File: src/rtl/probe_capture_buffer.sv
// probe_capture_buffer: selects one of NUM_CH probe channels through a
// registered selector and captures its valid samples into a DEPTH-entry
// buffer (free-run, triggered or single-shot). The buffer is drained through
// a FIFO-style read port.
module probe_capture_buffer #(
  parameter int NUM_CH = 8,
  parameter int DATA_W = 4,
  parameter int DEPTH  = 16
) (
  input  logic                              inClock,
  input  logic                              inReset,
  input  logic [NUM_CH*DATA_W-1:0]          inProbe,
  input  logic [NUM_CH-1:0]                 inProbeValid,
  input  logic                              inCfgWrite,
  input  logic [$clog2(NUM_CH)-1:0]         inCfgSel,
  input  logic [1:0]                        inCfgMode,
  input  logic [DATA_W-1:0]                 inCfgTrig,
  input  logic                              inArm,
  input  logic                              inAbort,
  input  logic                              inReadEnable,
  output logic [DATA_W-1:0]                 outData,
  output logic                              outValid,
  output logic [DATA_W-1:0]                 outLiveData,
  output logic [$clog2(DEPTH):0]            outCount,
  output logic                              outEmpty,
  output logic                              outFull,
  output logic                              outOverflow,
  output logic [1:0]                        outState
);

  localparam int SEL_W = $clog2(NUM_CH);
  localparam int PTR_W = $clog2(DEPTH);
  localparam int CNT_W = PTR_W + 1;

  typedef enum logic [1:0] {
    IDLE    = 2'b00,
    ARMED   = 2'b01,
    CAPTURE = 2'b10,
    DONE    = 2'b11
  } state_t;

  state_t              state;
  state_t              state_next;

  logic [SEL_W-1:0]    cfg_sel;
  logic [1:0]          cfg_mode;
  logic [DATA_W-1:0]   cfg_trig;

  logic [DATA_W-1:0]   mem [DEPTH];
  logic [PTR_W-1:0]    wr_ptr;
  logic [PTR_W-1:0]    rd_ptr;
  logic [CNT_W-1:0]    count;
  logic                overflow;
  logic [DATA_W-1:0]   data_q;
  logic                valid_q;
  logic [DATA_W-1:0]   live_q;

  logic                sample_valid;
  logic [DATA_W-1:0]   sample_data;
  logic                full;
  logic                empty;
  logic                cfg_open;
  logic                free_mode;
  logic                trig_mode;
  logic                arm_fire;
  logic                read_fire;
  logic                wr_fire;
  logic                drop;

  assign sample_valid = inProbeValid[cfg_sel];
  assign sample_data  = inProbe[int'(cfg_sel)*DATA_W +: DATA_W];
  assign full         = (count == CNT_W'(DEPTH));
  assign empty        = (count == '0);
  assign cfg_open     = (state == IDLE) || (state == DONE);
  assign free_mode    = (cfg_mode == 2'b00);
  assign trig_mode    = (cfg_mode == 2'b01);
  // Abort outranks arm; an arm clears the buffer so a same-cycle read is void.
  assign arm_fire     = inArm && !inAbort && cfg_open;
  assign read_fire    = inReadEnable && !empty && !arm_fire;

  // Next-state and write/drop decision for the capture sequencer.
  always_comb begin
    state_next = state;
    wr_fire    = 1'b0;
    drop       = 1'b0;
    if (inAbort) begin
      state_next = IDLE;
    end else begin
      case (state)
        IDLE, DONE: begin
          if (inArm) state_next = trig_mode ? ARMED : CAPTURE;
        end
        ARMED: begin
          if (sample_valid && (sample_data == cfg_trig)) begin
            wr_fire    = 1'b1;
            state_next = CAPTURE;
          end
        end
        CAPTURE: begin
          if (sample_valid) begin
            if (!full || read_fire) begin
              wr_fire = 1'b1;
              // Only a write that actually grows the count to DEPTH ends a shot.
              if (!free_mode && !read_fire && (count == CNT_W'(DEPTH - 1)))
                state_next = DONE;
            end else if (free_mode) begin
              drop = 1'b1;
            end
          end
        end
        default: state_next = IDLE;
      endcase
    end
  end

  // State register.
  always_ff @(posedge inClock or negedge inReset) begin
    if (!inReset) state <= IDLE;
    else          state <= state_next;
  end

  // Configuration registers, writable only while no capture is running.
  always_ff @(posedge inClock or negedge inReset) begin
    if (!inReset) begin
      cfg_sel  <= '0;
      cfg_mode <= 2'b00;
      cfg_trig <= '0;
    end else if (inCfgWrite && cfg_open) begin
      cfg_sel  <= inCfgSel;
      cfg_mode <= inCfgMode;
      cfg_trig <= inCfgTrig;
    end
  end

  // Pointers, occupancy count and sticky overflow flag.
  always_ff @(posedge inClock or negedge inReset) begin
    if (!inReset) begin
      wr_ptr   <= '0;
      rd_ptr   <= '0;
      count    <= '0;
      overflow <= 1'b0;
    end else if (arm_fire) begin
      wr_ptr   <= '0;
      rd_ptr   <= '0;
      count    <= '0;
      overflow <= 1'b0;
    end else begin
      if (wr_fire)   wr_ptr <= wr_ptr + PTR_W'(1);
      if (read_fire) rd_ptr <= rd_ptr + PTR_W'(1);
      case ({wr_fire, read_fire})
        2'b10:   count <= count + CNT_W'(1);
        2'b01:   count <= count - CNT_W'(1);
        default: count <= count;
      endcase
      if (drop) overflow <= 1'b1;
    end
  end

  // Capture RAM; contents need no reset because pointers define validity.
  always_ff @(posedge inClock) begin
    if (wr_fire) mem[wr_ptr] <= sample_data;
  end

  // Registered read port and live view of the selected channel.
  always_ff @(posedge inClock or negedge inReset) begin
    if (!inReset) begin
      data_q  <= '0;
      valid_q <= 1'b0;
      live_q  <= '0;
    end else begin
      valid_q <= read_fire;
      if (read_fire) data_q <= mem[rd_ptr];
      live_q  <= sample_data;
    end
  end

  assign outData     = data_q;
  assign outValid    = valid_q;
  assign outLiveData = live_q;
  assign outCount    = count;
  assign outEmpty    = empty;
  assign outFull     = full;
  assign outOverflow = overflow;
  assign outState    = state;

endmodule

File: config.mk
export PLATFORM = asap7
export DESIGN_NAME = probe_capture_buffer
export DESIGN_NICKNAME = d
export VERILOG_FILES = /design/src/rtl/probe_capture_buffer.sv
export SDC_FILE = /design/constraint.sdc
export NUM_CORES = 1
export LEC_CHECK = 0
export BUFFER_PORTS_ARGS = -buffer_cell BUFx2_ASAP7_75t_R
export CORE_ASPECT_RATIO = 2
export CORE_MARGIN = 1
export CORE_UTILIZATION = 62
export CORNER = BC
export CTS_CLUSTER_SIZE = 12
export DETAILED_ROUTE_END_ITERATION = 6
export PLACE_DENSITY = 0.86
export SLEW_MARGIN = 5
export SYNTH_ARGS = -nofsm -noshare
export SYNTH_HDL_FRONTEND = slang
export SYNTH_SLANG_ARGS = --single-unit
File: constraint.sdc
# times in ps, capacitances in fF
create_clock -name inClock -period 890 [get_ports inClock]
set_clock_uncertainty 20 [all_clocks]
set_input_delay 44.5 -clock inClock [delete_from_list [all_inputs] [get_ports inClock]]
set_output_delay 44.5 -clock inClock [all_outputs]
set_load 2 [all_outputs]
==> out/metrics.cfg, run 1 <==
[floorplanning]
initial_core_util_pct=63.4
die_width_um=9.97
io_pins=74
fp-row-count=58
core_area_um2=124
die_area_um2=179
die_h_um=17.9

[worst_setup_path]
critPathTopFamily=compound AO/OA/AOI/OAI gates
start_kind=flip-flop
crit_type=reg2reg
end_kind=flip-flop
critPathArrivalTime_ps=555
crit_path_max_fanout=26
path_cells=INVx5, NAND2x1, AO33x2, AOI211x1, XNOR2x2, OA31x2, NAND2x1, FAx1, INVx1, OR4x1, NOR2x1, OA21x2, OA21x2
cp.required_ps=909
path_buf_inv=2
slowest_delay_ps=109
crit_slowest_cell=DFFASRHQNx1

[sta]
finalSetupTns_ps=0
setup_viol=0
hold_violations=0
worstMarginPinSlew_ps=179
rsz0062_at_grt=no
post-route-period-util_pct=60.3
post-route-min-period_ps=537
slew_headroom_pct=44.1
fmax_ghz=1.86
slew_violations=0

[global_routing]
grt_usage_pct=11.2
grt_pass1_vias=5505
grt_pass1_wl_um=2580
grt_overflow=0
grt_max_degree=40

[drt]
drt-initial-drc-count=184
antenna_left=0
m3_length_um=952
num_vias=5689
m4_length_um=116
wirelength_um=1610
drcViolationCount=0
wirelength_m2_um=471
via_per_inst=6.90
wl_per_cell_um=1.96
drt_first_pass_iters=4

[layout]
area_growth_pct=13.0
nets=760
final_layout_size_suffix_gt1_share_pct=40.0
fin_cells=824
postLayoutCoreUtil_pct=71.7
fill_cells=650
diodes=0

[synthesis]
syn_area_per_cell_um2=0.130
synthCells=608
synth-seq-cells=98
synthTopCellsByArea=DFFHQNx1 (24%), DFFASRHQNx1 (16%), NAND2x1 (12%), OA21x2 (10%), AO21x1 (4.3%)
yosysTopAreaCell=DFFHQNx1
synth_cell_types=39
yosysWarningCount=1
yosys.area.top_type_share_pct=23.7
ys_seq_area_share_pct=40.0
netlist_area_um2=78.8

[cts]
cts.root.buffer_cell=BUFx4
cts_hold_buf=17
htreeDepth=3
insertion_delay_ps=50
numCtsBuffers=9
cts_tree=done
cts_max_path_buffers=2
clk_pin_slew_ps=22
postCtsSetupRepairBufs=0
cts.repair.resized=0
cts_sinks=98

[power_and_ir_drop]
p_sw_w=0.000327
leakagePower_nw=54.1
ir_drop_v=0.00207
internal-power_w=0.000479
clkPwrFrac_pct=14.8
comb_power_share_pct=49.4
p_seq_share_pct=35.8
pwr_density_cell_nw_per_um2=9050
p_sw_share_pct=40.5

[place]
port_buffers=73
place_hpwl_um=1190
place_congestion=0.572
placedCellCount=790

[min_path]
hold_class=in2reg

[run_status]
status=complete, no violations

[job]
cap_violations=0

placed cells by master (no fill, tap or decap), types with 14 or more instances in the layout:
master	synthesis	routed
AND2x2	35	35
AO21x1	39	39
BUFx2	26	92
DFFASRHQNx1	34	34
DFFHQNx1	64	64
INVx1	53	53
NAND2x1	111	111
OA211x2	25	25
OA21x2	80	80
OR2x2	14	14
OR3x1	33	33
TIEHIx1	1	34
cell type report:
cell class              instances  area, µm²  share of cell area (%)
clock buffers                  13       1.98                    2.23
clock inverters                 3      0.248                   0.278
inverters                      54       2.42                    2.72
multi-input cells             414       41.3                    46.4
flip-flops and latches         98       31.6                    35.4
well taps                     116       3.38                    3.80
tie cells                      34       1.49                    1.67
repair buffers                 92       6.72                    7.55
cell usage after synthesis:
library cell,number
AND2x2,35
AND3x1,11
AND4x1,1
AND5x1,1
AND5x2,2
AO21x1,39
AO221x1,1
AO222x2,1
AO32x1,1
AO33x2,7
AOI211x1,1
AOI21x1,8
BUFx12f,1
BUFx2,26
BUFx3,11
BUFx4f,1
BUFx6f,2
DFFASRHQNx1,34
DFFHQNx1,64
FAx1,2
INVx1,53
INVx5,1
NAND2x1,111
NAND2x2,1
NAND3x1,1
NAND3x2,1
NOR2x1,13
NOR3x1,1
OA211x2,25
OA21x2,80
OA31x2,2
OAI21x1,6
OR2x2,14
OR3x1,33
OR4x1,7
OR5x1,1
TIEHIx1,1
XNOR2x1,2
XNOR2x2,6
cell families (layout without fill, tap and decap cells):
logic type	count (synthesis)	count (layout)	share of synthesized area [%]
other cells	1	34	0.0555
simple gates	233	233	27.1
fa+ha+maj	2	2	0.518
compound gates	171	171	23.1
xor+xnor	8	8	1.66
flops	98	98	40.0
buf+inv	95	162	7.55
path summary, 6_finish.rpt:
| path | end | cells after the start | from | slack [ps] |
|---|---|---|---|---|
| max | outCount[4] | 13 | cfg_sel[1] | 353 |
| min reg2reg | outData[0] | 1 | outData[0] | 20 |
| max in group asynchronous | outLiveData[0] | 3 | inReset | 812 |
| max reg2reg | outCount[4] | 13 | cfg_sel[1] | 353 |
| min | cfg_sel[2] | 3 | inCfgWrite | 3 |
| min in group asynchronous | outCount[0] | 3 | inReset | 10 |
power groups by stage:
stage	Combinational, W	Sequential (W)	Clock, W
floorplan	0.000371	0.000270	0
global placement	0.000387	0.000294	0
detailed placement	0.000392	0.000295	0
CTS	0.000395	0.000288	0.000119
global route	0.000412	0.000292	0.000123
finish	0.000398	0.000289	0.000119
metrics by stage:
stage          cell area, µm²  worst slack, ps  hold WS [ps]  total power (W)
3_5_place_dp             85.5              360          20.0         0.000687
4_1_cts                  89.0              357         0.397         0.000803
6_report                 89.1              353          3.36         0.000806
2_1_floorplan            80.3              501          7.60         0.000640
3_3_place_gp             85.5              369          19.3         0.000681
5_1_grt                  89.1              338         0.114         0.000827
flip-flops by register name, summed over array words and instances (netlist names), 3 cells and up:
signal,flops
wr_ptr,4
outData,4
outCount,5
cfg_sel,3
rd_ptr,4
outLiveData,4
cfg_trig,4
mem,64
tightest hold or removal path, delay by kind of cell:
kind                   cells  cell delay [ps]
buffers and inverters      1               15
AOI/OAI and AO/OA          1               13
and+or+nand+nor            1               13
routing by layer:
metal | up-vias | part of all wire, % | global-route usage (%)
M1 | 2182 | - | -
M5 | 0 | 4.5 | 3.89
M3 | 345 | 59 | 27.1
M7 | - | 0 | 0
M6 | 0 | 0 | 0
M4 | 68 | 7.2 | 2.65
M2 | 3094 | 29 | 20.2
No activity file was read; power rests on OpenSTA's default activity.
==> run 2: changes to the inputs <==
--- a/config.mk
+++ b/config.mk
@@ -5,14 +5,15 @@
 export SDC_FILE = /design/constraint.sdc
 export NUM_CORES = 1
 export LEC_CHECK = 0
+export ABC_AREA = 1
 export BUFFER_PORTS_ARGS = -buffer_cell BUFx2_ASAP7_75t_R
 export CORE_ASPECT_RATIO = 2
 export CORE_MARGIN = 1
-export CORE_UTILIZATION = 62
+export CORE_UTILIZATION = 60
 export CORNER = BC
 export CTS_CLUSTER_SIZE = 12
 export DETAILED_ROUTE_END_ITERATION = 6
-export PLACE_DENSITY = 0.86
+export PLACE_DENSITY = 0.83
 export SLEW_MARGIN = 5
 export SYNTH_ARGS = -nofsm -noshare
 export SYNTH_HDL_FRONTEND = slang
==> constraint.sdc (replaced) <==
# times in ps, capacitances in fF
create_clock -name inClock -period 550 [get_ports inClock]
set_clock_uncertainty 20 [all_clocks]
set_input_delay 27.5 -clock inClock [delete_from_list [all_inputs] [get_ports inClock]]
set_output_delay 27.5 -clock inClock [all_outputs]
set_load 2 [all_outputs]
==> out/metrics.cfg, run 2 <==
[global_routing]
grt_overflow=0
grt_max_degree=35
grt_pass1_vias=6286
grt_pass1_wl_um=2930
grt_usage_pct=11.6

[worst_setup_path]
regToRegSetupSlack_ps=116
crit_path_max_fanout=14
critPathArrivalTime_ps=453
end_kind=flip-flop
start_kind=flip-flop
cp.required_ps=569
crit_type=reg2reg

[floorplanning]
die_area_um2=198
die_h_um=18.9
initial_core_util_pct=61.1
io_pins=74
core_area_um2=141
fp-row-count=62
die_width_um=10.5

[drt]
m3_length_um=1110
num_vias=6291
drt-initial-drc-count=107
wl_per_cell_um=1.91
wirelength_m2_um=489
drt_first_pass_iters=4
antenna_left=0
m4_length_um=124
drcViolationCount=0
via_per_inst=6.62
wirelength_um=1820

[layout]
nets=879
fill_cells=705
final_common_cell=BUFx2
final_layout_size_suffix_gt1_share_pct=28.4
layout_common_cells=BUFx2 (127), OAI21x1 (108), INVx1 (106)
largest_register_ffs=64
diodes=0
largest-register=mem
area_growth_pct=14.9

[place]
place_congestion=0.588
port_buffers=73
place_hpwl_um=1400

[synthesis]
yosys.area.top_type_share_pct=21.7
yosysTopAreaCell=DFFHQNx1
synthTopCellsByArea=DFFHQNx1 (22%), DFFASRHQNx1 (15%), OAI21x1 (15%), NAND2x1 (7.0%), AO21x1 (6.4%)
ys_seq_area_share_pct=36.6
synth_common_cells=OAI21x1 (108), INVx1 (106), NAND2x1 (69), DFFHQNx1 (64), AO21x1 (63)
syn_area_per_cell_um2=0.127
async_reset_ff_share_pct=34.7
synthCells=677
synth_cell_types=38
netlist_area_um2=86.1
yosysMostFrequentCell=OAI21x1
synth-main-ff-cell=DFFHQNx1
yosysWarningCount=1
synth-seq-cells=98

[sta]
rsz0062_at_grt=no
hold_slack_ps=3.37
worstMarginPinSlew_ps=165
hold_violations=0
setup_viol=0
fmax_ghz=2.30
post-route-period-util_pct=79.0
post-route-min-period_ps=434
slew_headroom_pct=48.5
finalSetupTns_ps=0
slew_violations=0

[cts]
insertion_delay_ps=52
clk_pin_slew_ps=24
numCtsBuffers=9
cts_max_path_buffers=2
cts_tree=done
cts.root.buffer_cell=BUFx4
htreeDepth=3
cts_sinks=98

[min_path]
hold_class=in2reg

[power_and_ir_drop]
ir_drop_v=0.00492
leakagePower_nw=54.5
p_total_w=0.00159
pwr_density_cell_nw_per_um2=16100

[job]
cap_violations=0

[run_status]
status=complete, no violations

==> run 2: cell count changes after synthesis, sizes merged, moves of 12 or more <==
cell	previous run	this run
BUF	41	29
OA21	80	32
OR3	33	0
INV	54	113
AO221	1	16
AO21	39	64
AND2	35	9
NAND2	112	85
NOR2	13	55
OAI21	6	108
OA211	25	1
==> run 2: area by class of cell <==
type	instances	area (µm²)	area share (%)
timing repair buffer	130	9.52	9.62
tie	34	1.49	1.50
tap	124	3.62	3.65
clock inverter	6	0.569	0.575
multi-input combinational	436	45.9	46.4
sequential	98	31.6	31.9
clock buffer	10	1.15	1.16
inverter	113	5.13	5.19
==> run 2: what timing repair did <==
action                                 in CTS  in global routing
hold buffers                               54                  0
gates resized for setup                     0                  0
endpoints found under the hold margin      53                  0
setup buffers                               0                  0
==> run 2: logic make-up after synthesis <==
kind of cell,synth area share [%]
buffers and inverters,9.97
other,0.0508
adders and majority gates,0.474
and+or+nand+nor,21.3
AOI/OAI and AO/OA,30.4
DFF,36.6
xor gates and xnor gates,1.15
==> run 2: layer usage <==
metal | part of all wire, % | global-route usage, % | up-vias
M7 | 0 | 0 | -
M6 | 0 | 0 | 0
M5 | 5.6 | 5.11 | 0
M4 | 6.8 | 2.83 | 84
M3 | 61 | 29.0 | 366
M2 | 27 | 18.5 | 3390
M1 | - | - | 2451
==> run 2: worst paths after layout <==
| check | cells past startpoint | start | to |
|---|---|---|---|
| max | 19 | cfg_sel[0] | outCount[3] |
| min | 4 | inCfgWrite | cfg_sel[1] |
| max reg2reg | 19 | cfg_sel[0] | outCount[3] |
| min reg2reg | 1 | outData[1] | outData[1] |
| max in group asynchronous | 4 | inReset | outLiveData[2] |
| min in group asynchronous | 4 | inReset | outState[1] |
==> run 2: critical path: stages (launching register included) <==
cell and delay, ps:
DFFASRHQNx1 42, BUFx3 28, INVx3 29, OAI21x1 12, AOI21x1 10, BUFx2 19
NOR2x2 6, BUFx2 15, NOR2x2 12, XOR2x1 20, NAND2x1 13, NOR2x1 10
AOI21x1 27, NAND2x2 16, FAx1 32, FAx1 24, XOR2x2 30, XOR2x2 20
NOR2x1 8, AO21x1 12
==> run 2: stage by stage <==
stage          util [%]  setup slack (ps)  instances  area (µm²)
6_report           70.2               116        951        99.0
5_1_grt            70.2               104        951        99.0
4_1_cts            70.2               120        951        99.0
3_5_place_dp       66.2               139        881        93.3
3_3_place_gp       66.2               145        881        93.3
2_1_floorplan         -               184        710        87.6
==> run 2: power breakdown <==
| group | switching, W | leakage (nW) | internal, W |
|---|---|---|---|
| logic | 0.000564 | 39.4 | 0.000384 |
| clock network | 0.000101 | 1.35 | 0.0000600 |
| registers | 0.0000758 | 13.7 | 0.000407 |
